## config.mk

```make
export PLATFORM = ihp-sg13g2
export DESIGN_NAME = board_store_ctrl_flat
export DESIGN_NICKNAME = d
export VERILOG_FILES = /design/src/rtl/board_store_ctrl_if.sv /design/src/rtl/board_store_ctrl.sv /design/src/flat_wrapper.sv
export SDC_FILE = /design/constraint.sdc
export NUM_CORES = 1
export LEC_CHECK = 0
export BUFFER_PORTS_ARGS = -buffer_cell sg13g2_buf_2
export CAP_MARGIN = 20
export CORE_AREA = 20 20 235 291
export CTS_CLUSTER_SIZE = 4
export DETAILED_ROUTE_END_ITERATION = 10
export DIE_AREA = 0 0 255 311
export GPL_ROUTABILITY_DRIVEN = 0
export PLACE_DENSITY = 0.82
export SETUP_SLACK_MARGIN = 0.02
export SYNTH_ARGS = -nofsm -noshare
export SYNTH_HDL_FRONTEND = slang
export SYNTH_SLANG_ARGS = --single-unit
```

## constraint.sdc

```tcl
create_clock -name clk -period 7.5 [get_ports clk]
set_clock_uncertainty 0.15 [all_clocks]
set_input_delay 1.125 -clock clk [delete_from_list [all_inputs] [get_ports clk]]
set_output_delay 1.125 -clock clk [all_outputs]
set_load 0.02 [all_outputs]
```

## src/rtl/board_store_ctrl_if.sv

```systemverilog
// board_store_ctrl_if
//   Request/response bundle between chess_logic (master), the board store
//   controller (slave) and display_interface (reads the flat board).
//
//   master drives : init_req, move_req, move_src, move_dst, undo_req, rd_addr
//   slave drives  : rd_piece, move_ack, captured, busy, done, undo_valid, board
//
//   Square address = {row[2:0], col[2:0]}; square code = {color, piece[2:0]}.
//   board holds square i at [PIECE_W*i +: PIECE_W].
interface board_store_ctrl_if #(
    parameter int SQUARES = 64,
    parameter int ADDR_W  = 6,
    parameter int PIECE_W = 4
);
    logic                       init_req;
    logic                       move_req;
    logic [ADDR_W-1:0]          move_src;
    logic [ADDR_W-1:0]          move_dst;
    logic                       undo_req;
    logic [ADDR_W-1:0]          rd_addr;
    logic [PIECE_W-1:0]         rd_piece;
    logic                       move_ack;
    logic [PIECE_W-1:0]         captured;
    logic                       busy;
    logic                       done;
    logic                       undo_valid;
    logic [SQUARES*PIECE_W-1:0] board;

    modport master (
        output init_req, move_req, move_src, move_dst, undo_req, rd_addr,
        input  rd_piece, move_ack, captured, busy, done, undo_valid, board
    );

    modport slave (
        input  init_req, move_req, move_src, move_dst, undo_req, rd_addr,
        output rd_piece, move_ack, captured, busy, done, undo_valid, board
    );
endinterface

```

## src/rtl/board_store_ctrl.sv

```systemverilog
// board_store_ctrl
//   Owns the 64-square chess board store (4 bits per square) and sequences
//   every write to it, one square per clock:
//     - start-position load (64 cycles)
//     - move commit (write dst, then clear src)
//     - optional single-level undo of the last move
//
//   Ports
//     clk  : game logic clock, single domain
//     rst  : asynchronous active-high reset
//     bus  : board_store_ctrl_if.slave (requests in; read data, status,
//            pulses and the flat board out)
//
//   Configuration macro
//     BOARD_UNDO_EN : when defined, builds the undo record and the UN_SRC /
//                     UN_DST states. When undefined, undo_req is ignored and
//                     undo_valid is tied low.
module board_store_ctrl #(
    parameter int SQUARES = 64,
    parameter int ADDR_W  = 6,
    parameter int PIECE_W = 4
) (
    input  logic              clk,
    input  logic              rst,
    board_store_ctrl_if.slave bus
);

    typedef enum logic [2:0] {
        IDLE,
        INIT,
        MV_DST,
        MV_SRC
`ifdef BOARD_UNDO_EN
        ,
        UN_SRC,
        UN_DST
`endif
    } state_t;

    state_t              state_q;
    state_t              state_nxt;

    logic [PIECE_W-1:0]  board_q [SQUARES];
    logic [ADDR_W-1:0]   cnt_q;
    logic [ADDR_W-1:0]   src_q;
    logic [ADDR_W-1:0]   dst_q;
    logic [PIECE_W-1:0]  captured_q;
    logic [PIECE_W-1:0]  rd_piece_q;
    logic                move_ack_q;
    logic                done_q;

    // Decoded per-cycle actions from the FSM
    logic                wr_en;
    logic [ADDR_W-1:0]   wr_addr;
    logic [PIECE_W-1:0]  wr_data;
    logic                take_move;
    logic                cap_en;
    logic                done_nxt;

`ifdef BOARD_UNDO_EN
    logic [ADDR_W-1:0]   un_src_q;
    logic [ADDR_W-1:0]   un_dst_q;
    logic [PIECE_W-1:0]  un_moved_q;
    logic [PIECE_W-1:0]  un_cap_q;
    logic                undo_valid_q;
    logic                rec_en;
    logic                undo_clr;
`endif

    // Back-rank piece for a column, color bit excluded: R N B Q K B N R
    function automatic logic [2:0] back_rank(input logic [2:0] col);
        logic [2:0] p;
        case (col)
            3'd0, 3'd7: p = 3'b100;
            3'd1, 3'd6: p = 3'b010;
            3'd2, 3'd5: p = 3'b011;
            3'd3:       p = 3'b101;
            default:    p = 3'b110;
        endcase
        return p;
    endfunction

    // Start-position code for a square; row 0/1 black, row 6/7 white
    function automatic logic [PIECE_W-1:0] start_code(input logic [ADDR_W-1:0] sq);
        logic [PIECE_W-1:0] c;
        case (sq[5:3])
            3'd0:    c = {1'b1, back_rank(sq[2:0])};
            3'd1:    c = 4'b1001;
            3'd6:    c = 4'b0001;
            3'd7:    c = {1'b0, back_rank(sq[2:0])};
            default: c = 4'b0000;
        endcase
        return c;
    endfunction

    // State register
    always_ff @(posedge clk or posedge rst) begin
        if (rst) begin
            state_q <= IDLE;
        end else begin
            state_q <= state_nxt;
        end
    end

    // Next state and per-cycle actions
    always_comb begin
        state_nxt = state_q;
        wr_en     = 1'b0;
        wr_addr   = cnt_q;
        wr_data   = '0;
        take_move = 1'b0;
        cap_en    = 1'b0;
        done_nxt  = 1'b0;
`ifdef BOARD_UNDO_EN
        rec_en    = 1'b0;
        undo_clr  = 1'b0;
`endif
        case (state_q)
            IDLE: begin
                // Fixed priority; losing and out-of-IDLE requests are dropped
                if (bus.init_req) begin
                    state_nxt = INIT;
`ifdef BOARD_UNDO_EN
                    undo_clr  = 1'b1;
                end else if (bus.undo_req && undo_valid_q) begin
                    state_nxt = UN_SRC;
`endif
                end else if (bus.move_req) begin
                    state_nxt = MV_DST;
                    take_move = 1'b1;
                end
            end
            INIT: begin
                wr_en   = 1'b1;
                wr_addr = cnt_q;
                wr_data = start_code(cnt_q);
                if (cnt_q == ADDR_W'(SQUARES - 1)) begin
                    state_nxt = IDLE;
                    done_nxt  = 1'b1;
                end
            end
            MV_DST: begin
                // A null move (src == dst) touches nothing and finishes here
                if (src_q != dst_q) begin
                    wr_en     = 1'b1;
                    wr_addr   = dst_q;
                    wr_data   = board_q[src_q];
                    cap_en    = 1'b1;
`ifdef BOARD_UNDO_EN
                    rec_en    = 1'b1;
`endif
                    state_nxt = MV_SRC;
                end else begin
                    state_nxt = IDLE;
                    done_nxt  = 1'b1;
                end
            end
            MV_SRC: begin
                wr_en     = 1'b1;
                wr_addr   = src_q;
                wr_data   = '0;
                state_nxt = IDLE;
                done_nxt  = 1'b1;
            end
`ifdef BOARD_UNDO_EN
            UN_SRC: begin
                wr_en     = 1'b1;
                wr_addr   = un_src_q;
                wr_data   = un_moved_q;
                state_nxt = UN_DST;
            end
            UN_DST: begin
                wr_en     = 1'b1;
                wr_addr   = un_dst_q;
                wr_data   = un_cap_q;
                undo_clr  = 1'b1;
                state_nxt = IDLE;
                done_nxt  = 1'b1;
            end
`endif
            default: begin
                state_nxt = IDLE;
            end
        endcase
    end

    // Board store, read port, latched move and status registers
    always_ff @(posedge clk or posedge rst) begin
        if (rst) begin
            for (int i = 0; i < SQUARES; i++) begin
                board_q[i] <= '0;
            end
            cnt_q      <= '0;
            src_q      <= '0;
            dst_q      <= '0;
            captured_q <= '0;
            rd_piece_q <= '0;
            move_ack_q <= 1'b0;
            done_q     <= 1'b0;
        end else begin
            if (wr_en) begin
                board_q[wr_addr] <= wr_data;
            end
            // Counter only advances inside INIT, so it always starts at 0
            cnt_q      <= (state_q == INIT) ? cnt_q + ADDR_W'(1) : '0;
            if (take_move) begin
                src_q <= bus.move_src;
                dst_q <= bus.move_dst;
            end
            if (cap_en) begin
                captured_q <= board_q[dst_q];
            end
            // Non-blocking read gives the pre-write value on a same-square write
            rd_piece_q <= board_q[bus.rd_addr];
            move_ack_q <= take_move;
            done_q     <= done_nxt;
        end
    end

`ifdef BOARD_UNDO_EN
    // Single-level undo record, captured alongside the dst write
    always_ff @(posedge clk or posedge rst) begin
        if (rst) begin
            un_src_q     <= '0;
            un_dst_q     <= '0;
            un_moved_q   <= '0;
            un_cap_q     <= '0;
            undo_valid_q <= 1'b0;
        end else begin
            if (rec_en) begin
                un_src_q     <= src_q;
                un_dst_q     <= dst_q;
                un_moved_q   <= board_q[src_q];
                un_cap_q     <= board_q[dst_q];
                undo_valid_q <= 1'b1;
            end else if (undo_clr) begin
                undo_valid_q <= 1'b0;
            end
        end
    end

    assign bus.undo_valid = undo_valid_q;
`else
    logic unused_undo_req;
    assign unused_undo_req = bus.undo_req;
    assign bus.undo_valid  = 1'b0;
`endif

    // Flat board view, square g at [PIECE_W*g +: PIECE_W]
    for (genvar g = 0; g < SQUARES; g++) begin : g_flat
        assign bus.board[g*PIECE_W +: PIECE_W] = board_q[g];
    end

    assign bus.rd_piece = rd_piece_q;
    assign bus.move_ack = move_ack_q;
    assign bus.captured = captured_q;
    assign bus.busy     = (state_q != IDLE);
    assign bus.done     = done_q;

endmodule

```

## src/flat_wrapper.sv

```systemverilog
// flat-port wrapper written by rule: the top's interface ports become plain ports
module board_store_ctrl_flat 
#(
    parameter int SQUARES = 64,
    parameter int ADDR_W  = 6,
    parameter int PIECE_W = 4
)
  (clk, rst, bus_init_req, bus_move_req, bus_move_src, bus_move_dst, bus_undo_req, bus_rd_addr, bus_rd_piece, bus_move_ack, bus_captured, bus_busy, bus_done, bus_undo_valid, bus_board);
  board_store_ctrl_if #(.SQUARES(SQUARES), .ADDR_W(ADDR_W), .PIECE_W(PIECE_W)) bus_i ();
  input  logic clk;
  input  logic rst;
  input wire logic [$bits(bus_i.init_req)-1:0] bus_init_req;
  input wire logic [$bits(bus_i.move_req)-1:0] bus_move_req;
  input wire logic [$bits(bus_i.move_src)-1:0] bus_move_src;
  input wire logic [$bits(bus_i.move_dst)-1:0] bus_move_dst;
  input wire logic [$bits(bus_i.undo_req)-1:0] bus_undo_req;
  input wire logic [$bits(bus_i.rd_addr)-1:0] bus_rd_addr;
  output wire logic [$bits(bus_i.rd_piece)-1:0] bus_rd_piece;
  output wire logic [$bits(bus_i.move_ack)-1:0] bus_move_ack;
  output wire logic [$bits(bus_i.captured)-1:0] bus_captured;
  output wire logic [$bits(bus_i.busy)-1:0] bus_busy;
  output wire logic [$bits(bus_i.done)-1:0] bus_done;
  output wire logic [$bits(bus_i.undo_valid)-1:0] bus_undo_valid;
  output wire logic [$bits(bus_i.board)-1:0] bus_board;
  assign bus_i.init_req = bus_init_req;
  assign bus_i.move_req = bus_move_req;
  assign bus_i.move_src = bus_move_src;
  assign bus_i.move_dst = bus_move_dst;
  assign bus_i.undo_req = bus_undo_req;
  assign bus_i.rd_addr = bus_rd_addr;
  assign bus_rd_piece = bus_i.rd_piece;
  assign bus_move_ack = bus_i.move_ack;
  assign bus_captured = bus_i.captured;
  assign bus_busy = bus_i.busy;
  assign bus_done = bus_i.done;
  assign bus_undo_valid = bus_i.undo_valid;
  assign bus_board = bus_i.board;
  board_store_ctrl #(.SQUARES(SQUARES), .ADDR_W(ADDR_W), .PIECE_W(PIECE_W)) u_core (.clk(clk), .rst(rst), .bus(bus_i));
endmodule
```

==> flow_summary.toml, run 1 <==
[die]
placementRows = 70
floorplan.die.height_um = 311
start_util_pct = 59.1
taps = 0
number_of_top_level_design_ports = 291
die_width_um = 255
placeableCoreArea_sq_mm = 0.0568
die_area_sq_mm = 0.0793

[final_layout]
fin_util_pct = 70.3
layout.filler_cells = 2250
layout.nets = 1824
layout-area-overhead-vs-synth_pct = 18.9
layout_commonest_cell = "sg13g2_buf_2"
fin_cells = 1808
layout_common_cells = "sg13g2_buf_2 (288), sg13g2_dfrbpq_1 (286), sg13g2_mux2_1 (255)"
num_antenna_cells = 0
post_route_cell_area_sq_mm = 0.0399
post_route_cells_drive_above_1_share_pct = 24.9

[sta]
finalHoldWorstSlack_ns = 0.131
slew_headroom_pct = 68.1
fin_crit_ns = 3.74
grt_setup_unrepaired = "no"
period_utilisation_layout_pct = 49.8
slew_violations = 0
finalHoldViolCount = 0
number_of_max_fanout_violations_in_the_final_report = 1
fmax_mhz = 268
final.setup.worst_slack_ns = 3.76
worstMarginPinSlew_ns = 0.800
final.setup.tns_ns = 0
finalSetupViolations = 0

[power_and_ir_drop]
p_switching_mw = 1.83
p_leak_nw = 1410
power_frac_comb_pct = 28.0
clock_power_share_pct = 36.3
seq_power_share_pct = 35.7
totalPowerFinal_mw = 6.96
switching_share_pct = 26.2
max-vdd-ir-drop_mv = 3.66
p_per_area_mw_per_mm2 = 174
power_report.internal_total_mw = 5.13

[placement]
dpl-instance-area_sq_mm = 0.0355
dp_hpwl_mm = 75.4
place_ws_ns = 3.98
placed_cells = 1710
placement.io_buffers = 288

[hold_path]
end_point_of_the_most_critical_hold_path = "u_core.bus.captured[2]"
hold_path_depth = 2
min_from = "u_core.bus.captured[2]"
min_path_type = "flip-flop to flip-flop"

[yosys]
avgSynthCellArea_sq_um = 23.7
yosys.area.top_type_share_pct = 41.7
synth_top_cells_by_area = "sg13g2_dfrbpq_1 (42%), sg13g2_mux4_1 (25%), sg13g2_mux2_1 (14%)"
post_synth_instance_area_sq_mm = 0.0336
mappedNetlistNets = 1438
netlist_instances = 1415
synth_sequential_area_ratio_pct = 41.7
synth.lib_cells_used.distinct = 37
synthDominantAreaCellType = "sg13g2_dfrbpq_1"
yosys_warns = 1
ys_ff_latch = 286

[detailed_routing]
drt-pass1-iter-count = 5
detailedRoute.firstIterationViolations = 1577
drt_wl_total_mm = 99.0
post_drt_via_cell_ratio = 8.55
num_vias = 15500
ant_nets = 0
detail_route.wl_per_cell_um = 54.7
detailroute.wirelength.metal4_mm = 11.2
drt_drc_violations_left = 0
wl_metal2_mm = 45.0
wl_metal3_mm = 42.2
uppermost_layer_routed = "Metal5"

[clock_tree]
cts-buffers-inserted = 89
clock-root-buffer = "sg13g2_buf_8"
post-cts-setup-buffer-count = 0
post_cts_hold_buffer_count = 0
clock_sink_count = 286
number_of_h_tree_levels = 4
cts.path.max_buffers = 3
clk_pin_slew_worst_paths_ns = 0.02
cts_tree = "built"
later_pin_clock_latency_in_the_skew_report_ns = 0.41
post_cts.resized_instances = 0

[global_route]
first_global_vias = 15000
grt-ovfl-total = 0
grt_antenna_before_repair = 0
grt_start_max_net_pins = 17
grt_first_pass_wirelength_mm = 138
grtUsageTotal_pct = 15.9

[setup_path]
worst-r2r-cell-count = 11
capture_instance_of_the_worst_register_to_register_path = "u_core.bus.board[213]"
rrSetupSlack_ns = 3.76
required_time_at_the_endpoint_of_the_critical_path_ns = 7.62
critPathCaptureType = "flip-flop"
worstReg2RegStart = "u_core.src_q[0]"
timing.critical_path.fanout_max = 8
type_of_origin_of_the_critical_path = "flip-flop"
data_arrival_time_of_the_critical_path_ns = 3.86
critical_path_class = "flip-flop to flip-flop"

[flow_run]
max_cap_viol_count = 0

[status]
violations = "fanout limit"
run_status = "finished, violations left"
[synthesized netlist by cell type]
cell type / number
sg13g2_dfrbpq_1: 286
sg13g2_mux2_1: 255
sg13g2_mux4_1: 223
sg13g2_buf_1: 67
sg13g2_nor2_1: 57
sg13g2_buf_2: 55
sg13g2_nor2_2: 44
sg13g2_inv_1: 42
sg13g2_o21ai_1: 42
sg13g2_a21oi_1: 41
sg13g2_a22oi_1: 36
sg13g2_nand2_1: 36
sg13g2_buf_4: 35
sg13g2_nand3_1: 22
sg13g2_nand2b_1: 21
sg13g2_nor3_1: 21
sg13g2_and2_1: 14
sg13g2_or2_1: 13
sg13g2_buf_8: 12
sg13g2_a221oi_1: 11
sg13g2_nor2b_1: 10
sg13g2_xnor2_1: 9
sg13g2_nand2_2: 7
sg13g2_nor3_2: 7
sg13g2_and3_1: 6
sg13g2_nand3b_1: 6
sg13g2_nand4_1: 6
sg13g2_and4_1: 5
sg13g2_nor4_1: 5
sg13g2_xor2_1: 5
sg13g2_a21o_1: 4
sg13g2_buf_16: 4
sg13g2_inv_2: 3
sg13g2_nand2b_2: 2
sg13g2_a21oi_2: 1
sg13g2_or4_1: 1
sg13g2_tielo: 1
[flip-flops by register name, summed over array words and instances, names as in the netlist]
| name | flops |
|---|---|
| u_core.bus.rd_piece | 4 |
| u_core.cnt_q | 6 |
| u_core.bus.done | 1 |
| u_core.src_q | 6 |
| u_core.dst_q | 6 |
| u_core.bus.board | 256 |
| u_core.bus.move_ack | 1 |
| u_core.state_q | 2 |
| u_core.bus.captured | 4 |
[power by group through the flow]
| stage | sequential [mW] | clock, mW | combinational, mW |
|---|---|---|---|
| after floorplan | 2.50 | 0 | 1.50 |
| after global placement | 2.48 | 0 | 1.85 |
| after detailed placement | 2.48 | 0 | 1.88 |
| after CTS | 2.47 | 2.52 | 1.90 |
| after global routing | 2.49 | 2.58 | 2.01 |
| final | 2.48 | 2.53 | 1.95 |
[cell type report]
type / count / area (sq um) / area share (%)
sequential: 286 / 14000 / 35.1
multi-input combinational: 910 / 17300 / 43.5
clock inverter: 1 / 7.26 / 0.0182
inverter: 45 / 250 / 0.627
clock buffer: 97 / 4380 / 11.0
tie: 1 / 7.26 / 0.0182
timing repair buffer: 468 / 3920 / 9.82
[how the worst max path moves through the flow]
| stage | end | from | depth (start not counted) | slack, ns |
|---|---|---|---|---|
| floorplan | u_core.bus.board[0] | rst | 1 | 1.19 |
| global placement | u_core.bus.board[175] | u_core.src_q[2] | 12 | 4.00 |
| detailed placement | u_core.bus.board[163] | u_core.src_q[2] | 12 | 3.98 |
| CTS | u_core.bus.board[213] | u_core.src_q[0] | 11 | 3.92 |
| global route | u_core.bus.board[171] | u_core.src_q[2] | 12 | 3.68 |
| finish | u_core.bus.board[213] | u_core.src_q[0] | 11 | 3.76 |
[logic make-up (layout without fill, tap and decap cells)]
family                    count (synthesis)  in the layout  share of synthesized area (%)
buffers and inverters                   218            611                           6.58
muxes                                   478            478                           39.1
AOI/OAI and AO/OA                       135            135                           4.08
other                                     1              1                         0.0216
and+or+nand+nor                         283            283                           7.89
xor gates and xnor gates                 14             14                          0.605
DFF                                     286            286                           41.7
[critical path, stage by stage, from the launching register on]
cell	delay [ns]
sg13g2_dfrbpq_1	0.41
sg13g2_buf_1	0.27
sg13g2_buf_1	0.26
sg13g2_buf_1	0.28
sg13g2_mux4_1	0.23
sg13g2_mux4_1	0.22
sg13g2_o21ai_1	0.12
sg13g2_a221oi_1	0.68
sg13g2_buf_1	0.38
sg13g2_buf_1	0.22
sg13g2_buf_1	0.20
sg13g2_mux2_1	0.17
[layer usage]
layer	GRT usage [%]	up-vias
Metal1	-	6600
Metal2	38.0	7587
Metal3	23.9	1201
Metal4	3.21	71
Metal5	0.00869	-
No activity file was read; power rests on OpenSTA's default activity.
==> run 2: changes to the inputs <==
--- a/config.mk
+++ b/config.mk
@@ -7,12 +7,12 @@
 export LEC_CHECK = 0
 export BUFFER_PORTS_ARGS = -buffer_cell sg13g2_buf_2
 export CAP_MARGIN = 20
-export CORE_AREA = 20 20 235 291
+export CORE_AREA = 20 20 247 306
 export CTS_CLUSTER_SIZE = 4
 export DETAILED_ROUTE_END_ITERATION = 10
-export DIE_AREA = 0 0 255 311
+export DIE_AREA = 0 0 267 326
 export GPL_ROUTABILITY_DRIVEN = 0
-export PLACE_DENSITY = 0.82
+export PLACE_DENSITY = 0.78
 export SETUP_SLACK_MARGIN = 0.02
 export SYNTH_ARGS = -nofsm -noshare
 export SYNTH_HDL_FRONTEND = slang
==> constraint.sdc (replaced) <==
create_clock -name clk -period 3.3 [get_ports clk]
set_clock_uncertainty 0.15 [all_clocks]
set_input_delay 0.495 -clock clk [delete_from_list [all_inputs] [get_ports clk]]
set_output_delay 0.495 -clock clk [all_outputs]
set_load 0.02 [all_outputs]
==> run 2 against run 1 <==
Compared with the run above: the run still ends with fanout limit unresolved; cell count is 1.9% higher; die area is 9.8% higher; hold slack better by 0.0049 ns; register-to-register slack got worse by 3.5 ns; sequential share of layout area shrank 0.28 points; global-route usage decreased by 1.1 points; power grew 130%; largest cell class unchanged; setup slack lost 3.5 ns; first-iteration DRC count fell by 1.4%.
==> flow_summary.toml, run 2 (synthesized netlist as in run 1, its figures left out) <==
[power_and_ir_drop]
power_frac_comb_pct = 28.0
totalPowerFinal_mw = 15.9
p_leak_nw = 1810
max-vdd-ir-drop_mv = 8.57
p_switching_mw = 4.19
clock_power_share_pct = 36.3
seq_power_share_pct = 35.7
switching_share_pct = 26.3
p_per_area_mw_per_mm2 = 395
power_report.internal_total_mw = 11.7

[clock_tree]
post-cts-setup-buffer-count = 0
number_of_h_tree_levels = 4
clk_pin_slew_worst_paths_ns = 0.02
cts-buffers-inserted = 89
later_pin_clock_latency_in_the_skew_report_ns = 0.32
cts.path.max_buffers = 3
clock_sink_count = 286
cts_tree = "built"
post_cts_hold_buffer_count = 0
clock-root-buffer = "sg13g2_buf_16"
post_cts.resized_instances = 0

[sta]
worstMarginPinSlew_ns = 0.610
finalSetupViolations = 0
final.setup.tns_ns = 0
slew_headroom_pct = 75.7
finalHoldWorstSlack_ns = 0.135
fin_crit_ns = 2.99
period_utilisation_layout_pct = 90.6
final.setup.worst_slack_ns = 0.310
fmax_mhz = 334
slew_violations = 0
grt_setup_unrepaired = "no"
number_of_max_fanout_violations_in_the_final_report = 1
finalHoldViolCount = 0

[die]
placementRows = 74
start_util_pct = 53.0
die_width_um = 267
die_area_sq_mm = 0.0870
placeableCoreArea_sq_mm = 0.0634
taps = 0
number_of_top_level_design_ports = 291
floorplan.die.height_um = 326

[final_layout]
multi_input_area_sq_mm = 0.0173
layout_common_cells = "sg13g2_buf_2 (302), sg13g2_dfrbpq_1 (286), sg13g2_mux2_1 (255)"
num_antenna_cells = 0
post_route_cell_area_sq_mm = 0.0402
fin_cells = 1842
post_route_cells_drive_above_1_share_pct = 25.4
layout.nets = 1858
layout_commonest_cell = "sg13g2_buf_2"
fin_util_pct = 63.5
largest_register_ffs = 256
layout.filler_cells = 2753
seq_area_sq_mm = 0.0140
layout-area-overhead-vs-synth_pct = 19.9

[status]
violations = "fanout limit"
run_status = "finished, violations left"

[setup_path]
timing.critical_path.fanout_max = 8
critical_path_class = "flip-flop to flip-flop"
type_of_origin_of_the_critical_path = "flip-flop"
critPathCaptureType = "flip-flop"
required_time_at_the_endpoint_of_the_critical_path_ns = 3.35
worstReg2RegStart = "u_core.src_q[2]"
critPathLaunch = "u_core.src_q[2]"
data_arrival_time_of_the_critical_path_ns = 3.04

[detailed_routing]
post_drt_via_cell_ratio = 8.35
num_vias = 15400
drt_wl_total_mm = 101
drt_drc_violations_left = 0
drt-pass1-iter-count = 5
detail_route.wl_per_cell_um = 54.8
detailedRoute.firstIterationViolations = 1555
ant_nets = 0

[global_route]
grt-ovfl-total = 0
grt_start_max_net_pins = 17
grtUsageTotal_pct = 14.8
grt_first_pass_wirelength_mm = 141
first_global_vias = 14800
grt_antenna_before_repair = 0

[hold_path]
min_from = "u_core.bus.captured[0]"
min_path_type = "flip-flop to flip-flop"

[placement]
dpl-instance-area_sq_mm = 0.0358
place_ws_ns = 0.447
placed_cells = 1744
dp_hpwl_mm = 78.5
placement.io_buffers = 288

[flow_run]
max_cap_viol_count = 0
[run 2: changes by cell type in the layout (fill, tap and decap cells not counted)]
cell | before | now
sg13g2_buf_16 | 96 | 97
sg13g2_inv_4 | 0 | 1
sg13g2_buf_4 | 0 | 3
sg13g2_buf_2 | 288 | 302
sg13g2_buf_1 | 180 | 197
sg13g2_buf_8 | 1 | 0
sg13g2_inv_1 | 42 | 41
[run 2: path summary, 6_finish.rpt]
check / endpoint / slack [ns] / depth (start not counted)
min in group asynchronous: u_core.bus.board[212] / 0.31 / 2
hold reg to reg: u_core.bus.captured[0] / 0.14 / 2
hold / removal: u_core.bus.captured[0] / 0.14 / 2
max in group asynchronous: u_core.bus.board[133] / 1.62 / 6
setup / recovery: u_core.bus.board[70] / 0.31 / 12
setup reg to reg: u_core.bus.board[70] / 0.31 / 12
[run 2: worst max-delay path, cell delays in order, from the launching register on]
cell and delay (ns):
sg13g2_dfrbpq_1 0.37, sg13g2_buf_2 0.26, sg13g2_buf_1 0.20, sg13g2_buf_1 0.29, sg13g2_mux2_1 0.17, sg13g2_nor2_1 0.04, sg13g2_nor4_1 0.21, sg13g2_nor3_1 0.13
sg13g2_nor4_1 0.21, sg13g2_a21o_1 0.28, sg13g2_buf_1 0.21, sg13g2_buf_1 0.21, sg13g2_mux2_1 0.14
[run 2: cell type report]
| cell class | count | share of cell area, % |
|---|---|---|
| clock buffers | 97 | 10.9 |
| flip-flops and latches | 286 | 34.8 |
| repair buffers | 502 | 10.5 |
| tie cells | 1 | 0.0180 |
| clock inverters | 1 | 0.0180 |
| inverters | 45 | 0.636 |
| multi-input cells | 910 | 43.1 |
[run 2: per-layer routing]
| layer | routed length, um | track usage, % | part of all wire, % | vias to the layer above |
|---|---|---|---|---|
| Metal5 | 203 | 0 | 0.20 | - |
| Metal2 | 45900 | 35.6 | 45 | 7565 |
| Metal4 | 11100 | 2.89 | 11 | 37 |
| Metal3 | 43700 | 22.4 | 43 | 1092 |
| Metal1 | - | - | - | 6692 |
[run 2: power by group through the flow]
| stage | clock network (mW) | logic (mW) | registers, mW |
|---|---|---|---|
| final | 5.77 | 4.46 | 5.68 |
| after global routing | 5.89 | 4.58 | 5.71 |
| after CTS | 5.74 | 4.35 | 5.66 |
| after detailed placement | 0 | 4.30 | 5.68 |
| after global placement | 0 | 4.25 | 5.67 |
| after floorplan | 0 | 3.41 | 5.61 |
==> run 3: changes to the inputs <==
--- a/config.mk
+++ b/config.mk
@@ -7,12 +7,12 @@
 export LEC_CHECK = 0
 export BUFFER_PORTS_ARGS = -buffer_cell sg13g2_buf_2
 export CAP_MARGIN = 20
-export CORE_AREA = 20 20 247 306
+export CORE_AREA = 18 18 269 335
 export CTS_CLUSTER_SIZE = 4
 export DETAILED_ROUTE_END_ITERATION = 10
-export DIE_AREA = 0 0 267 326
+export DIE_AREA = 0 0 287 353
 export GPL_ROUTABILITY_DRIVEN = 0
-export PLACE_DENSITY = 0.78
+export PLACE_DENSITY = 0.65
 export SETUP_SLACK_MARGIN = 0.02
 export SYNTH_ARGS = -nofsm -noshare
 export SYNTH_HDL_FRONTEND = slang
==> run 3 against run 2 <==
Compared with the run above: the run still ends with fanout limit unresolved; critical endpoint is now u_core.bus.board[12]; critical path type unchanged; largest cell class unchanged; wire length is 0.28% higher; first-iteration DRC count is 18% lower; clock-buffer cell count unchanged; register-to-register slack got worse by 0.03 ns; via count fell by 4.8%; sequential power about the same.
==> flow_summary.toml, run 3 (synthesized netlist as in run 1, its figures left out) <==
[power_and_ir_drop]
power_frac_comb_pct = 28.1
power_report.internal_total_mw = 11.7
p_per_area_mw_per_mm2 = 395
max-vdd-ir-drop_mv = 6.09
switching_share_pct = 26.3
seq_power_share_pct = 35.7
p_leak_nw = 2720
p_switching_mw = 4.18
clock_power_share_pct = 36.2

[detailed_routing]
num_vias = 14600
drt-pass1-iter-count = 5
ant_nets = 0
detailedRoute.firstIterationViolations = 1272
drt_drc_violations_left = 0
detail_route.wl_per_cell_um = 55.2
post_drt_via_cell_ratio = 7.98
drt_wl_total_mm = 101

[sta]
fin_crit_ns = 3.02
grt_setup_unrepaired = "no"
finalSetupViolations = 0
finalHoldWorstSlack_ns = 0.139
final.setup.tns_ns = 0
finalHoldViolCount = 0
worstMarginPinSlew_ns = 0.691
period_utilisation_layout_pct = 91.4
final.setup.worst_slack_ns = 0.284
slew_violations = 0
slew_headroom_pct = 72.4
fmax_mhz = 332
number_of_max_fanout_violations_in_the_final_report = 1

[placement]
dp_hpwl_mm = 80.8
place_ws_ns = 0.455
placement.io_buffers = 288
placed_cells = 1736

[die]
floorplan.die.height_um = 353
taps = 0
die_area_sq_mm = 0.101
placementRows = 83
placeableCoreArea_sq_mm = 0.0786
die_width_um = 287
start_util_pct = 42.7
number_of_top_level_design_ports = 291

[global_route]
grt_first_pass_wirelength_mm = 139
grt_start_max_net_pins = 17
first_global_vias = 14800
grt-ovfl-total = 0
grt_antenna_before_repair = 0
grtUsageTotal_pct = 12.7

[setup_path]
timing.critical_path.fanout_max = 7
critPathCaptureType = "flip-flop"
cp.buffers_inverters = 0
critical_path_class = "flip-flop to flip-flop"
path_delay_family = "simple AND/OR/NAND/NOR gates"
worst_path_max_delay_cell = "sg13g2_nor3_1"
critical-path-max-stage-delay_ns = 0.61
data_arrival_time_of_the_critical_path_ns = 3.04
timing.critical_path.mode_cell = "sg13g2_nand4_1"
required_time_at_the_endpoint_of_the_critical_path_ns = 3.32
type_of_origin_of_the_critical_path = "flip-flop"
path_cells = "xnor2_1 > nand4_1 > o21ai_1 > nand4_1 > nor3_1 > nand2_2 > a22oi_1"

[final_layout]
largest_register_ffs = 256
layout.nets = 1850
multi_input_area_sq_mm = 0.0173
fin_cells = 1834
layout_commonest_cell = "sg13g2_buf_2"
seq_area_sq_mm = 0.0140
layout-area-overhead-vs-synth_pct = 19.8
post_route_cells_drive_above_1_share_pct = 26.0
layout_common_cells = "sg13g2_buf_2 (310), sg13g2_dfrbpq_1 (286), sg13g2_mux2_1 (255)"
layout.filler_cells = 4205
num_antenna_cells = 0

[clock_tree]
post_cts_hold_buffer_count = 0
cts.path.max_buffers = 3
clock_sink_count = 286
number_of_h_tree_levels = 4
post_cts.resized_instances = 0
cts-buffers-inserted = 89
clk_pin_slew_worst_paths_ns = 0.02
clock-root-buffer = "sg13g2_buf_16"
post-cts-setup-buffer-count = 0
cts_tree = "built"
later_pin_clock_latency_in_the_skew_report_ns = 0.33

[hold_path]
min_path_type = "flip-flop to flip-flop"

[status]
run_status = "finished, violations left"
violations = "fanout limit"

[flow_run]
max_cap_viol_count = 0
==> run 3: cell count changes in the layout (fill, tap and decap cells not counted), sizes merged <==
cell  previous run  this run
buf            599       591
==> run 3: per-stage QoR <==
step | utilization (%) | power (mW) | cell area (sq um)
finish | 51.1 | 15.9 | 40200
global route | 51.1 | 16.3 | 40200
CTS | 51.1 | 15.8 | 40200
detailed placement | 45.5 | 10.1 | 35800
global placement | 45.5 | 10.0 | 35800
floorplan | - | 9.03 | 33600
==> run 3: worst reg2reg max path: stages (launching register included) <==
cell and delay, ns:
sg13g2_dfrbpq_1 0.34, sg13g2_xnor2_1 0.17, sg13g2_nand4_1 0.39, sg13g2_o21ai_1 0.31
sg13g2_nand4_1 0.44, sg13g2_nor3_1 0.61, sg13g2_nand2_2 0.29, sg13g2_a22oi_1 0.16
==> run 3: worst paths after layout <==
check	from	to	slack (ns)	depth (start not counted)
worst max-delay path	u_core.src_q[2]	u_core.bus.board[12]	0.28	7
worst min-delay path	u_core.bus.captured[0]	u_core.bus.captured[0]	0.14	2
worst max register to register	u_core.src_q[2]	u_core.bus.board[12]	0.28	7
worst min register to register	u_core.bus.captured[0]	u_core.bus.captured[0]	0.14	2
max in group asynchronous	rst	u_core.bus.board[240]	1.78	6
min in group asynchronous	rst	u_core.bus.board[171]	0.44	3
==> run 3: metal layers <==
| metal | wire (um) | vias to the layer above | track usage [%] |
|---|---|---|---|
| Metal1 | - | 6676 | - |
| Metal2 | 46900 | 7249 | 29.2 |
| Metal3 | 48100 | 703 | 21.5 |
| Metal4 | 6030 | 15 | 0.836 |
| Metal5 | 177 | - | 0 |
==> run 3: area by class of cell <==
| cell class | instances | area share (%) |
|---|---|---|
| multi-input cells | 910 | 43.1 |
| flip-flops and latches | 286 | 34.8 |
| clock buffers | 97 | 10.9 |
| repair buffers | 494 | 10.4 |
| inverters | 45 | 0.636 |
| clock inverters | 1 | 0.0181 |
| tie cells | 1 | 0.0181 |
==> run 3: power groups by stage <==
| stage | clock network, mW | logic [mW] | registers, mW |
|---|---|---|---|
| 6_report | 5.75 | 4.47 | 5.68 |
| 5_1_grt | 5.90 | 4.65 | 5.72 |
| 4_1_cts | 5.74 | 4.40 | 5.66 |
| 3_5_place_dp | 0 | 4.37 | 5.69 |
| 3_3_place_gp | 0 | 4.34 | 5.68 |
| 2_1_floorplan | 0 | 3.41 | 5.61 |
